$ cat src/rtl/sr595_pkg.sv
// sr595_pkg: shared types and width helpers for the 74HC595 chain driver.
//   state_t : controller FSM states
//   ph_w()  : phase counter width for a given CLK_DIV (never below 1 bit)
//   bc_w()  : bit counter width able to hold the value W
package sr595_pkg;

  typedef enum logic [2:0] {
    ST_IDLE,
    ST_SHIFT_LO,
    ST_SHIFT_HI,
    ST_LATCH_HI,
    ST_LATCH_LO,
    ST_CLEAR
  } state_t;

  function automatic int ph_w(input int clk_div);
    int w;
    w = $clog2(clk_div);
    return (w < 1) ? 1 : w;
  endfunction

  function automatic int bc_w(input int width);
    return $clog2(width + 1);
  endfunction

endpackage

$ cat src/rtl/sr595_phase_tick.sv
// sr595_phase_tick: phase counter that paces every non-idle driver state.
// Counts 0..CLK_DIV-1; tick is high on the last count. restart forces the
// next count back to 0 so each state entry starts a fresh phase.
// Ports:
//   clk, reset : system clock, synchronous active-high reset
//   restart    : clear the phase on the next edge
//   tick       : phase is at CLK_DIV-1 (constantly high when CLK_DIV=1)
module sr595_phase_tick
  import sr595_pkg::*;
#(
  parameter int CLK_DIV = 4
) (
  input  logic clk,
  input  logic reset,
  input  logic restart,
  output logic tick
);

  localparam int PH_W = ph_w(CLK_DIV);
  localparam logic [PH_W-1:0] LAST = PH_W'(CLK_DIV - 1);

  logic [PH_W-1:0] phase_q;

  assign tick = (phase_q == LAST);

  always_ff @(posedge clk) begin
    if (reset) begin
      phase_q <= '0;
    end else if (restart || tick) begin
      phase_q <= '0;
    end else begin
      phase_q <= phase_q + PH_W'(1);
    end
  end

endmodule

$ cat src/rtl/sr595_driver.sv
// sr595_driver: serialises a parallel word into a chain of 74HC595 registers
// (MSB first, divided shift clock), then pulses the storage clock. Also runs
// a master-reset clear sequence and drives output enable.
// Ports:
//   clk, reset              : system clock, synchronous active-high reset
//   data_in/valid/ready     : word handshake (accepted only while idle)
//   clear_req               : clear all outputs, wins over data_valid
//   out_enable              : level, drives oe_n inverted one cycle later
//   busy                    : inverse of data_ready outside reset
//   shcp, stcp, ds, mr_n, oe_n : registered 595 pins
//
// state       | meaning
// ST_IDLE     | ready for a word or a clear request
// ST_SHIFT_LO | shcp low, ds presents the buffer MSB
// ST_SHIFT_HI | shcp high, ds held; shift and count on the last phase
// ST_LATCH_HI | stcp high, transfers the shift register to the outputs
// ST_LATCH_LO | stcp low, trailing half of the storage pulse
// ST_CLEAR    | mr_n low, zeroes the shift register
module sr595_driver
  import sr595_pkg::*;
#(
  parameter int NUM_CHIPS = 1,
  parameter int CLK_DIV   = 4
) (
  input  logic                   clk,
  input  logic                   reset,
  input  logic [8*NUM_CHIPS-1:0] data_in,
  input  logic                   data_valid,
  output logic                   data_ready,
  input  logic                   clear_req,
  input  logic                   out_enable,
  output logic                   busy,
  output logic                   shcp,
  output logic                   stcp,
  output logic                   ds,
  output logic                   mr_n,
  output logic                   oe_n
);

  localparam int W    = 8 * NUM_CHIPS;
  localparam int BC_W = bc_w(W);

  state_t          state_q, state_d;
  logic [W-1:0]    buf_q, buf_d;
  logic [BC_W-1:0] cnt_q, cnt_d;
  logic            tick;
  logic            restart;
  logic            ds_d;

  sr595_phase_tick #(
    .CLK_DIV(CLK_DIV)
  ) u_phase (
    .clk    (clk),
    .reset  (reset),
    .restart(restart),
    .tick   (tick)
  );

  always_comb begin
    state_d = state_q;
    buf_d   = buf_q;
    cnt_d   = cnt_q;
    case (state_q)
      // Gate on data_ready: it stays low for the first cycle after reset.
      ST_IDLE: begin
        if (data_ready) begin
          if (clear_req) begin
            state_d = ST_CLEAR;
          end else if (data_valid) begin
            buf_d   = data_in;
            cnt_d   = BC_W'(W);
            state_d = ST_SHIFT_LO;
          end
        end
      end
      ST_SHIFT_LO: if (tick) state_d = ST_SHIFT_HI;
      ST_SHIFT_HI: begin
        if (tick) begin
          buf_d   = {buf_q[W-2:0], 1'b0};
          cnt_d   = cnt_q - BC_W'(1);
          state_d = (cnt_q == BC_W'(1)) ? ST_LATCH_HI : ST_SHIFT_LO;
        end
      end
      ST_LATCH_HI: if (tick) state_d = ST_LATCH_LO;
      ST_LATCH_LO: if (tick) state_d = ST_IDLE;
      ST_CLEAR:    if (tick) state_d = ST_LATCH_HI;
      default:     state_d = ST_IDLE;
    endcase
  end

  assign restart = (state_d != state_q);

  // Pins are decoded from the next state so they line up with the state
  // register cycle-for-cycle while still coming straight from flops.
  assign ds_d = ((state_d == ST_SHIFT_LO) || (state_d == ST_SHIFT_HI)) ? buf_d[W-1] : 1'b0;

  always_ff @(posedge clk) begin
    if (reset) begin
      state_q    <= ST_IDLE;
      buf_q      <= '0;
      cnt_q      <= '0;
      shcp       <= 1'b0;
      stcp       <= 1'b0;
      ds         <= 1'b0;
      mr_n       <= 1'b1;
      oe_n       <= 1'b1;
      data_ready <= 1'b0;
      busy       <= 1'b0;
    end else begin
      state_q    <= state_d;
      buf_q      <= buf_d;
      cnt_q      <= cnt_d;
      shcp       <= (state_d == ST_SHIFT_HI);
      stcp       <= (state_d == ST_LATCH_HI);
      ds         <= ds_d;
      mr_n       <= (state_d != ST_CLEAR);
      oe_n       <= ~out_enable;
      data_ready <= (state_d == ST_IDLE);
      busy       <= (state_d != ST_IDLE);
    end
  end

endmodule

$ cat config.mk
export PLATFORM = asap7
export DESIGN_NAME = sr595_driver
export DESIGN_NICKNAME = d
export VERILOG_FILES = /design/src/rtl/sr595_pkg.sv /design/src/rtl/sr595_phase_tick.sv /design/src/rtl/sr595_driver.sv
export SDC_FILE = /design/constraint.sdc
export NUM_CORES = 1
export LEC_CHECK = 0
export ABC_AREA = 1
export BUFFER_PORTS_ARGS = -buffer_cell BUFx3_ASAP7_75t_R
export CAP_MARGIN = 0
export CORE_UTILIZATION = 62
export CORNER = WC
export DETAILED_ROUTE_END_ITERATION = 10
export PLACE_DENSITY_LB_ADDON = 0.3
export SLEW_MARGIN = 40
export SYNTH_ARGS = -nofsm -noshare
export SYNTH_HDL_FRONTEND = slang
export SYNTH_SLANG_ARGS = --single-unit
$ cat constraint.sdc
# times in ps, capacitances in fF
create_clock -name clk -period 880 [get_ports clk]
set_clock_uncertainty 15 [all_clocks]
set_input_delay 220 -clock clk [delete_from_list [all_inputs] [get_ports clk]]
set_output_delay 220 -clock clk [all_outputs]
set_load 5 [all_outputs]
# Word level (Yosys, flattened, before mapping)

Index checks and enable logic that the tools add are counted.

Register bits: 24
Input bits: 13

Add/subtract/negate cells: 2
Equality and inequality tests: 16
Multiplexer cells: 20
Bitwise gates (word level): 2
Reduce and logical (&&, ||, !) cells: 9

Operators by type and width:

| operator              | count |
|---|---|
| $mux W8               | 4 |
| $mux W3               | 8 |
| $pmux W3 S6           | 1 |
| $mux W4               | 4 |
| $pmux W8 S2           | 1 |
| $eq A3 B2 Y1 const B  | 4 |
| $pmux W4 S2           | 1 |
| $eq A3 B1 Y1 const B  | 2 |
| $eq A3 B3 Y1 const B  | 2 |
| $logic_not A3 Y1      | 2 |
| $ne A2 B2 Y1 const B  | 3 |
| $reduce_and A5 Y1     | 1 |
| $eq A4 B1 Y1 const B  | 1 |
| $reduce_or A2 Y1      | 2 |
| $sub A4 B1 Y4 const B | 1 |
| $ne A3 B3 Y1          | 1 |
| $ne A3 B3 Y1 const B  | 1 |
| $reduce_bool A3 Y1    | 1 |
| $add A2 B1 Y2 const B | 1 |
| $eq A2 B2 Y1 const B  | 1 |
| $logic_or A1 B1 Y1    | 2 |
| $mux W2               | 1 |
| $ne A2 B1 Y1 const B  | 1 |
| $not A1 Y1            | 2 |
| $reduce_bool A2 Y1    | 1 |

# Logic depth before layout (Yosys ltp)

Gate-level depths: netlist (run 1).

Word-level depth: 8
Mapped depth: 10
Depth with buffers taken out: 9

# Hierarchy

Synthesis (run 1) repeated with hierarchy kept, for this count alone.

Cells, all modules: 156
Area total of the unflattened synthesis: 20.018 um2

Modules (own cells, without submodules):

| module           | instances | cells each | area each (um2) |
|---|---|---|---|
| sr595_driver     | 1         | 144        | 18.662 |
| sr595_phase_tick | 1         | 12         | 1.356 |

# Least setup slack after synthesis (run 1)

No wires, ideal clock.

Path kind: input to register
Start point: in data_valid
End point: reg cnt_q[1]
Arrival time: 489.9 ps
Required time: 835.6 ps
Slack: 345.7 ps
Stages on the path: 9
Path buffers: 1
Cell sequence: INVx1 -> NOR2x1 -> NAND2x1 -> NOR2x2 -> BUFx3 -> INVx2 -> AO21x1 -> XOR2x2 -> NOR2x1

Cells in the longest elaborated chain, start to end: 2

RTL lines:

| what                               | line                | text |
|---|---|---|
| from (decl)                        | sr595_driver.sv:28  | `input logic data_valid,` |
| $ne A2 B2 Y1 (no source line)      | n/a                 |  |
| $reduce_and A5 Y1 (no source line) | n/a                 |  |
| to (signal assigned)               | sr595_driver.sv:112 | `cnt_q <= cnt_d;` |
| to (decl)                          | sr595_driver.sv:45  | `logic [BC_W-1:0] cnt_q, cnt_d;` |

Every way passes these cells.
A chain may end at the register's enable or synchronous reset.

# Worst setup path after layout (run 1)

Start point: in data_valid
End point: reg cnt_q[0]

Same word-level chain as after synthesis.

==> flow_metrics.tcl, run 1 <==
set metrics [dict create \
    status "complete, no violations" \
    area_growth_syn_to_layout_pct 12.62 \
    yosys_register_bits 24 \
    switchingPower_mw 0.03860 \
    critPathTopFamily "simple AND/OR/NAND/NOR gates" \
    io_pins 20 \
    hold_viol 0 \
    syn_inst 158 \
    p_sw_frac 0.4233 \
    p_leak_nw 264.4 \
    post_cts_resize_count 0 \
    place_congestion 0.4937 \
    fmax_mhz 1940 \
    synth_warnings 1 \
    diodes 0 \
    num-fill-cells 152 \
    combPwrFrac 0.460 \
    p_int_mw 0.05233 \
    clk_latency_ps 73 \
    cts_hold_buffers 0 \
    post-route-min-period_ps 515.5 \
    wire_per_inst_um 1.343 \
    drtPass1Iterations 2 \
    path_buf_inv 4 \
    cts_max_level 1 \
    seqPwrFrac 0.410 \
    dieArea_um2 58.69 \
    synth_fp_nets 171 \
    rsz0062_at_grt "false" \
    slew_viol_final 0 \
    syn_area_per_cell_um2 0.1258 \
    path_depth 10 \
    fp.dieW_um 7.661 \
    clock_path_buffers 2 \
    cp_cell_sequence "BUFx3, INVx1, NOR2x1, NAND2x1, NOR2x2, NOR2x2, INVx1, AND3x1, INVx1, AOI21x1" \
    worstPathArrival_ps 550 \
    slowest_delay_ps 66 \
    drc 0 \
    crit_type "input pin to register" \
    hpwl_um 241.2 \
    setup_viol 0 \
    crit_path_end_kind "register" \
    drv_cap 0 \
    powerDensity_nw_per_um2 4075 \
    crit_fanout 11 \
    hp-class "register to register" \
    drt_wl_total_um 290 \
    cts_buffers 3 \
    peakVddDrop_uv 2382 \
    chipHeight_um 7.661 \
    tightest_slew_ps 140.9 \
    ys_seq_area_frac 0.3522 \
    core_area_um2 30.33 \
    overflow 0 \
    nets 190 \
    ys_types 25 \
    slowest_stage "NOR2x2" \
    tritoncts "done" \
    via_count 1257 \
    setup-tns-final_ps 0 \
    clockPowerShare 0.130 \
    cts_setup_buffers 0 \
    path_clk_slew_ps 61 \
    clock_sinks 24 \
    start_kind "input pin" \
    root_buffer "BUFx2" \
    grt_pass1_vias 1249 \
    grt_pass1_wl_um 528 \
    r2r_cells 7 \
    finalCritPeriodShare 0.5858 \
    synthesis.area_um2 19.87 \
    rows 20 \
    crit_path_frequent_cell "INVx1" \
    required_ps 914 \
    whs_path_depth 3 \
    grt_max_degree 15 \
    final_antenna_net_count 0 \
    final_layout_size_suffix_gt1_frac 0.2386 \
    avgViaCountPerCell 5.819 \
    power_mw 0.09119 \
    gr-usage-all-layers 0.06894 \
    drtIter0Drc 24 \
    port_buffers 19 \
    maxSlewHeadroom 0.5596 \
    initial_core_util 0.6553 \
]
## final timing paths
path / start / slack [ps] / endpoint
max: data_valid / 364 / cnt_q[0]$_SDFFE_PP0P_
min: buf_q[0]$_SDFFE_PP0P_ / 83 / buf_q[1]$_SDFFE_PP0P_
max reg2reg: state_q[0]$_SDFF_PP0_ / 385 / cnt_q[0]$_SDFFE_PP0P_
min reg2reg: buf_q[0]$_SDFFE_PP0P_ / 83 / buf_q[1]$_SDFFE_PP0P_
## synth_stat cells (all sizes together)
cell type,number,area [um^2]
OA21,1,0.1021
XOR2,2,0.3208
AND3,2,0.1750
OR3,2,0.1750
AND2,5,0.4374
AOI22,9,1.312
NOR3,5,0.8019
AND4,2,0.2041
AOI21,13,1.516
DFFHQN,24,6.998
AOI211,1,0.1750
NOR2,17,1.779
BUF,5,0.6561
INV,34,1.575
NAND3,2,0.3208
AO21,5,0.4374
NAND2,25,2.420
OAI21,4,0.4666
## flip-flops by register name, summed over array words and instances, names as in the netlist, 2 cells and up
name / flops
buf_q: 8
state_q: 3
cnt_q: 4
u_phase.phase_q: 2
## cells in the final DEF (no fill, tap or decap)
| cell | Yosys | final |
|---|---|---|
| NAND2x1 | 21 | 21 |
| BUFx4f | 0 | 1 |
| NAND3x1 | 2 | 2 |
| INVx2 | 1 | 1 |
| BUFx3 | 2 | 19 |
| INVx1 | 32 | 32 |
| AOI21x1 | 13 | 13 |
| DFFHQNx1 | 24 | 24 |
| AOI211x1 | 1 | 1 |
| AND4x1 | 2 | 2 |
| NAND2x2 | 4 | 4 |
| AND2x2 | 5 | 5 |
| OR3x1 | 2 | 2 |
| AOI22x1 | 9 | 9 |
| NOR2x2 | 5 | 5 |
| XOR2x2 | 2 | 2 |
| AND3x1 | 2 | 2 |
| AO21x1 | 5 | 5 |
| BUFx2 | 1 | 3 |
| NOR2x1 | 12 | 12 |
| OAI21x1 | 4 | 4 |
| INVx6 | 1 | 1 |
| NOR3x1 | 5 | 5 |
| OA21x2 | 1 | 1 |
## area by class of cell
class | instances | area [um^2] | area share
multi-input combinational | 95 | 10.64 | 0.4756
sequential | 24 | 6.998 | 0.3127
timing repair buffer | 19 | 1.662 | 0.07427
inverter | 34 | 1.575 | 0.07036
tap | 40 | 1.166 | 0.05212
clock buffer | 4 | 0.3353 | 0.01498
## tightest hold or removal path, cell delays in order (launching register included)
cell      delay [ps]
DFFHQNx1          82
INVx1             19
AOI22x1           19
AOI21x1           14
## metal layers
layer  vias up  track usage  routed length, um
M3          57       0.1377                144
M2         656       0.1464                108
M1         528            -                  -
M5           0      0.02670                 13
M7           -            0                  0
M4          16      0.02615                 25
M6           0            0                  0
## per-stage QoR
step	cell area (um^2)	hold slack (ps)	cells	utilization	worst slack, ps
2_1_floorplan	19.87	82.19	158	-	345.7
3_3_place_gp	22.05	84.55	212	0.7269	291.5
3_5_place_dp	22.05	87.91	212	0.7269	286.3
4_1_cts	22.38	83.02	216	0.7380	366.1
5_1_grt	22.38	86.48	216	0.7380	354.7
6_report	22.38	82.87	216	0.7380	364.5
## power by group through the flow
stage	registers [mW]	logic (mW)	clock network, mW
detailed placement	0.0386	0.0419	0
global placement	0.0385	0.0412	0
finish	0.0374	0.0420	0.0118
floorplan	0.0365	0.0407	0
global route	0.0378	0.0441	0.0128
CTS	0.0374	0.0421	0.0120
## kinds of logic (layout without fill, tap and decap cells)
| logic type | after synthesis | in the layout | share of synthesized area |
|---|---|---|---|
| compound gates | 33 | 33 | 0.2018 |
| xor+xnor | 2 | 2 | 0.01614 |
| flops | 24 | 24 | 0.3522 |
| simple gates | 60 | 60 | 0.3177 |
| buf+inv | 39 | 57 | 0.1123 |
(Power assumes the default switching activity.)
==> inputs of run 2 (changes only) <==
- CORE_UTILIZATION: 62 -> 57
- clock period: 880 -> 490 ps (I/O delays scaled with it)
==> run 2 against run 1 <==
  * Combinational power grew 85%
  * Non-clock buffer count grew 4
  * Routed wire length shrank 0.34%
  * Critical endpoint is now busy$_SDFF_PP0_
  * Largest power group unchanged
==> flow_metrics.tcl, run 2 (same netlist as run 1, synthesis figures left out) <==
set metrics [dict create \
    regMostFlops "buf_q" \
    start_kind "register" \
    hpwl_um 242 \
    required_ps 538 \
    avgViaCountPerCell 5.572 \
    clock_sinks 24 \
    area_growth_syn_to_layout_pct 14.16 \
    ff_latch_area_um2 6.998 \
    status "complete, no violations" \
    grt_max_degree 15 \
    maxSlewHeadroom 0.6257 \
    initial_core_util 0.6010 \
    cts_buffers 3 \
    nets 194 \
    setup-tns-final_ps 0 \
    chipHeight_um 7.904 \
    crit_type "register to register" \
    drtIter0Drc 1 \
    placed_area_um2 22.39 \
    tritoncts "done" \
    overflow 0 \
    wire_per_inst_um 1.302 \
    cts_setup_buffers 0 \
    fmax_mhz 2188 \
    r2r_cells 7 \
    final_antenna_net_count 0 \
    io_pins 20 \
    m3_length_um 157 \
    drc 0 \
    fp.dieW_um 7.904 \
    dieArea_um2 62.47 \
    reg.largest.list "buf_q x8, cnt_q x4, state_q x3" \
    grtUsagem3 0.1517 \
    use_m4 0.02617 \
    root_buffer "BUFx2" \
    rsz0062_at_grt "false" \
    slew_viol_final 0 \
    power_mw 0.1638 \
    rows 21 \
    setup_slack_ps 32.93 \
    num-fill-cells 178 \
    place_congestion 0.4673 \
    stdcell_area_um2 22.69 \
    hp-class "input pin to register" \
    core_area_um2 33.07 \
    drv_cap 0 \
    setup_viol 0 \
    final_cell_mix "INVx1 (32), DFFHQNx1 (24), NAND2x1 (21)" \
    gr-usage-all-layers 0.06774 \
    place_ws_ps 35.91 \
    via_count 1237 \
    wl_m4_um 18 \
    drt_wl_total_um 289 \
    crit_fanout 6 \
    clk_latency_ps 75 \
    multi_input_area_um2 10.64 \
    post_cts_resize_count 0 \
    grt_pass1_wl_um 530 \
    post-route-min-period_ps 457.1 \
    globalRoutem2Util 0.1305 \
    final_layout_size_suffix_gt1_frac 0.2556 \
    finalCritPeriodShare 0.9328 \
    crit_path_end_kind "register" \
    largest_register_ffs 8 \
    hold_viol 0 \
    diodes 0 \
    cts_max_level 1 \
    whs_path_depth 2 \
    peakVddDrop_uv 5040 \
    powerDensity_nw_per_um2 7219 \
    p_leak_nw 270.0 \
    grt_pass1_vias 1308 \
    wl_m2_um 102 \
    tightest_slew_ps 119.8 \
    worstPathArrival_ps 505 \
    drtPass1Iterations 2 \
    top_usage_layer "M3" \
    whs_ps 27.69 \
    port_buffers 19 \
    mostFrequentLayoutCell "INVx1" \
    clock_path_buffers 2 \
    cts_hold_buffers 0 \
    path_clk_slew_ps 68 \
]
## run 2: changes by cell type in the layout (fill, tap and decap cells not counted), sizes merged
cell,previous run,this run
BUF,23,26
INV,34,35
## run 2: power by group
part / internal (mW) / switching, mW
Combinational: 0.0287 / 0.0488
Sequential: 0.0587 / 0.00713
Clock: 0.00572 / 0.0144
## run 2: critical path, stage by stage (launching register included)
cell and delay (ps):
DFFHQNx1 136, INVx1 62, BUFx2 49, AOI22x1 18
NAND2x1 37, NOR2x2 40, NAND2x1 44, OA21x2 41
## run 2: metal layers
metal	vias up	part of all wire
M7	-	0
M6	0	0
M5	0	0.038
M4	17	0.062
M3	45	0.54
M2	639	0.35
M1	536	-
## run 2: metrics by stage
step | std cells | util
final | 222 | 0.6861
after global routing | 222 | 0.6861
after CTS | 222 | 0.6861
after detailed placement | 218 | 0.6772
after global placement | 218 | 0.6772
after floorplan | 158 | -
## run 2: final cells by class
type | instances | area share
Tap cell | 42 | 0.05398
Multi-Input combinational cell | 95 | 0.4692
Sequential cell | 24 | 0.3085
Inverter | 34 | 0.06941
Timing Repair Buffer | 23 | 0.08612
Clock buffer | 3 | 0.009640
Clock inverter | 1 | 0.003213
## run 2: worst paths after layout
path | start | end | slack (ps)
worst min-delay path | out_enable | oe_n$_SDFF_PP1_ | 28
worst max-delay path | state_q[2]$_SDFF_PP0_ | busy$_SDFF_PP0_ | 33
worst max register to register | state_q[2]$_SDFF_PP0_ | busy$_SDFF_PP0_ | 33
worst min register to register | buf_q[0]$_SDFFE_PP0P_ | buf_q[1]$_SDFFE_PP0P_ | 77
==> inputs of run 3 (changes only) <==
- CORE_MARGIN: unset -> 1.2
- SKIP_CTS_REPAIR_TIMING: unset -> 1
==> run 3 against run 2 <==
  * Power is 1.0% higher
  * Routed wire length is 1.7% higher
  * Final area up 0.51%
  * Largest cell class unchanged
  * Highest routed layer unchanged
==> flow_metrics.tcl, run 3 (same netlist as run 1, synthesis figures left out) <==
set metrics [dict create \
    status "complete, no violations" \
    setup-tns-final_ps 0 \
    wire_per_inst_um 1.318 \
    avgViaCountPerCell 5.596 \
    dp.cells 219 \
    clock_path_buffers 2 \
    final_layout_size_suffix_gt1_frac 0.2597 \
    reg.largest.list "buf_q x8, cnt_q x4, state_q x3" \
    grt_pass1_wl_um 518 \
    endpoint "busy$_SDFF_PP0_" \
    hold_path.startpoint "out_enable" \
    p_sw_frac 0.4204 \
    core_area_um2 33.07 \
    final_cell_count_no_fill 223 \
    finalCritPeriodShare 0.9109 \
    tightest_slew_ps 100.3 \
    port_buffers 19 \
    chipHeight_um 8.304 \
    final_antenna_net_count 0 \
    worstPathArrival_ps 490 \
    crit_fanout 6 \
    nets 195 \
    initial_core_util 0.6010 \
    required_ps 533 \
    via_count 1248 \
    clk_latency_ps 74 \
    post-route-min-period_ps 446.4 \
    cts_max_level 1 \
    seqPwrFrac 0.395 \
    placed_area_um2 22.47 \
    fmax_mhz 2240 \
    hpwl_um 245.2 \
    slew_viol_final 0 \
    root_buffer "BUFx2" \
    overflow 0 \
    combPwrFrac 0.475 \
    gr-usage-all-layers 0.05836 \
    powerDensity_nw_per_um2 7256 \
    area_growth_syn_to_layout_pct 14.74 \
    io_pins 20 \
    hold_viol 0 \
    dieArea_um2 68.96 \
    final_core_util 0.6896 \
    maxSlewHeadroom 0.6865 \
    grt_max_degree 15 \
    place_congestion 0.4542 \
    drtPass1Iterations 2 \
    switchingPower_mw 0.06956 \
    rsz0062_at_grt "false" \
    cts_buffers 3 \
    setup_viol 0 \
    power_mw 0.1655 \
    largest_register_ffs 8 \
    reg2reg_to "busy$_SDFF_PP0_" \
    drc 0 \
    clockPowerShare 0.130 \
    drt_wl_total_um 294 \
    r2r_cells 7 \
    crit_path_end_kind "register" \
    p_leak_nw 272.1 \
    tritoncts "done" \
    crit_start "state_q[2]$_SDFF_PP0_" \
    fp.dieW_um 8.304 \
    hp-class "input pin to register" \
    final_cell_mix "INVx1 (32), DFFHQNx1 (24), NAND2x1 (21)" \
    regMostFlops "buf_q" \
    worstReg2RegStart "state_q[2]$_SDFF_PP0_" \
    clock_sinks 24 \
    mostFrequentLayoutCell "INVx1" \
    num-fill-cells 162 \
    grt_pass1_vias 1270 \
    drtIter0Drc 11 \
    stdcell_area_um2 22.80 \
    drv_cap 0 \
    p_int_mw 0.09562 \
    r2r_setup_slack_ps 44 \
    path_clk_slew_ps 60 \
    crit_type "register to register" \
    diodes 0 \
    start_kind "register" \
    peakVddDrop_uv 6167 \
    rows 21 \
]
run 3: area by class of cell:
cell class	count	area [um^2]	share of cell area
multi-input cells	95	10.64	0.4668
flip-flops and latches	24	6.998	0.3069
repair buffers	24	2.027	0.08887
inverters	34	1.575	0.06905
well taps	42	1.225	0.05371
clock buffers	4	0.3353	0.01471
run 3: worst max-delay path, cell delays in order (launching register included):
cell,delay (ps)
DFFHQNx1,125
INVx1,60
NOR2x1,41
AOI22x1,28
NAND2x1,37
NOR2x2,39
NAND2x1,44
OA21x2,42
run 3: worst min-delay path by stage:
stage	end	cells past startpoint
2_1_floorplan	buf_q[1]$_SDFFE_PP0P_	3
3_3_place_gp	buf_q[1]$_SDFFE_PP0P_	3
3_5_place_dp	buf_q[1]$_SDFFE_PP0P_	3
4_1_cts	oe_n$_SDFF_PP1_	2
5_1_grt	oe_n$_SDFF_PP1_	2
6_report	oe_n$_SDFF_PP1_	2
run 3: metal layers:
metal / global-route usage / wire [um] / up-vias
M1: - / - / 538
M2: 0.1130 / 106 / 650
M3: 0.1277 / 155 / 47
M4: 0.02358 / 19 / 13
M5: 0.01882 / 12 / 0
M6: 0 / 0 / 0
M7: 0 / 0 / -
run 3: power groups by stage:
| stage | Combinational (mW) | Sequential, mW | Clock, mW |
|---|---|---|---|
| 2_1_floorplan | 0.0730 | 0.0655 | 0 |
| 3_3_place_gp | 0.0777 | 0.0674 | 0 |
| 3_5_place_dp | 0.0789 | 0.0675 | 0 |
| 4_1_cts | 0.0792 | 0.0655 | 0.0217 |
| 5_1_grt | 0.0831 | 0.0662 | 0.0229 |
| 6_report | 0.0785 | 0.0654 | 0.0215 |
run 3: stage by stage:
| step | setup slack (ps) | hold slack (ps) |
|---|---|---|
| after floorplan | 53.23 | 82.19 |
| after global placement | 40.19 | 85.78 |
| after detailed placement | 37.41 | 86.98 |
| after CTS | 43.64 | 31.72 |
| after global routing | 24.99 | 28.82 |
| final | 43.65 | 33.63 |
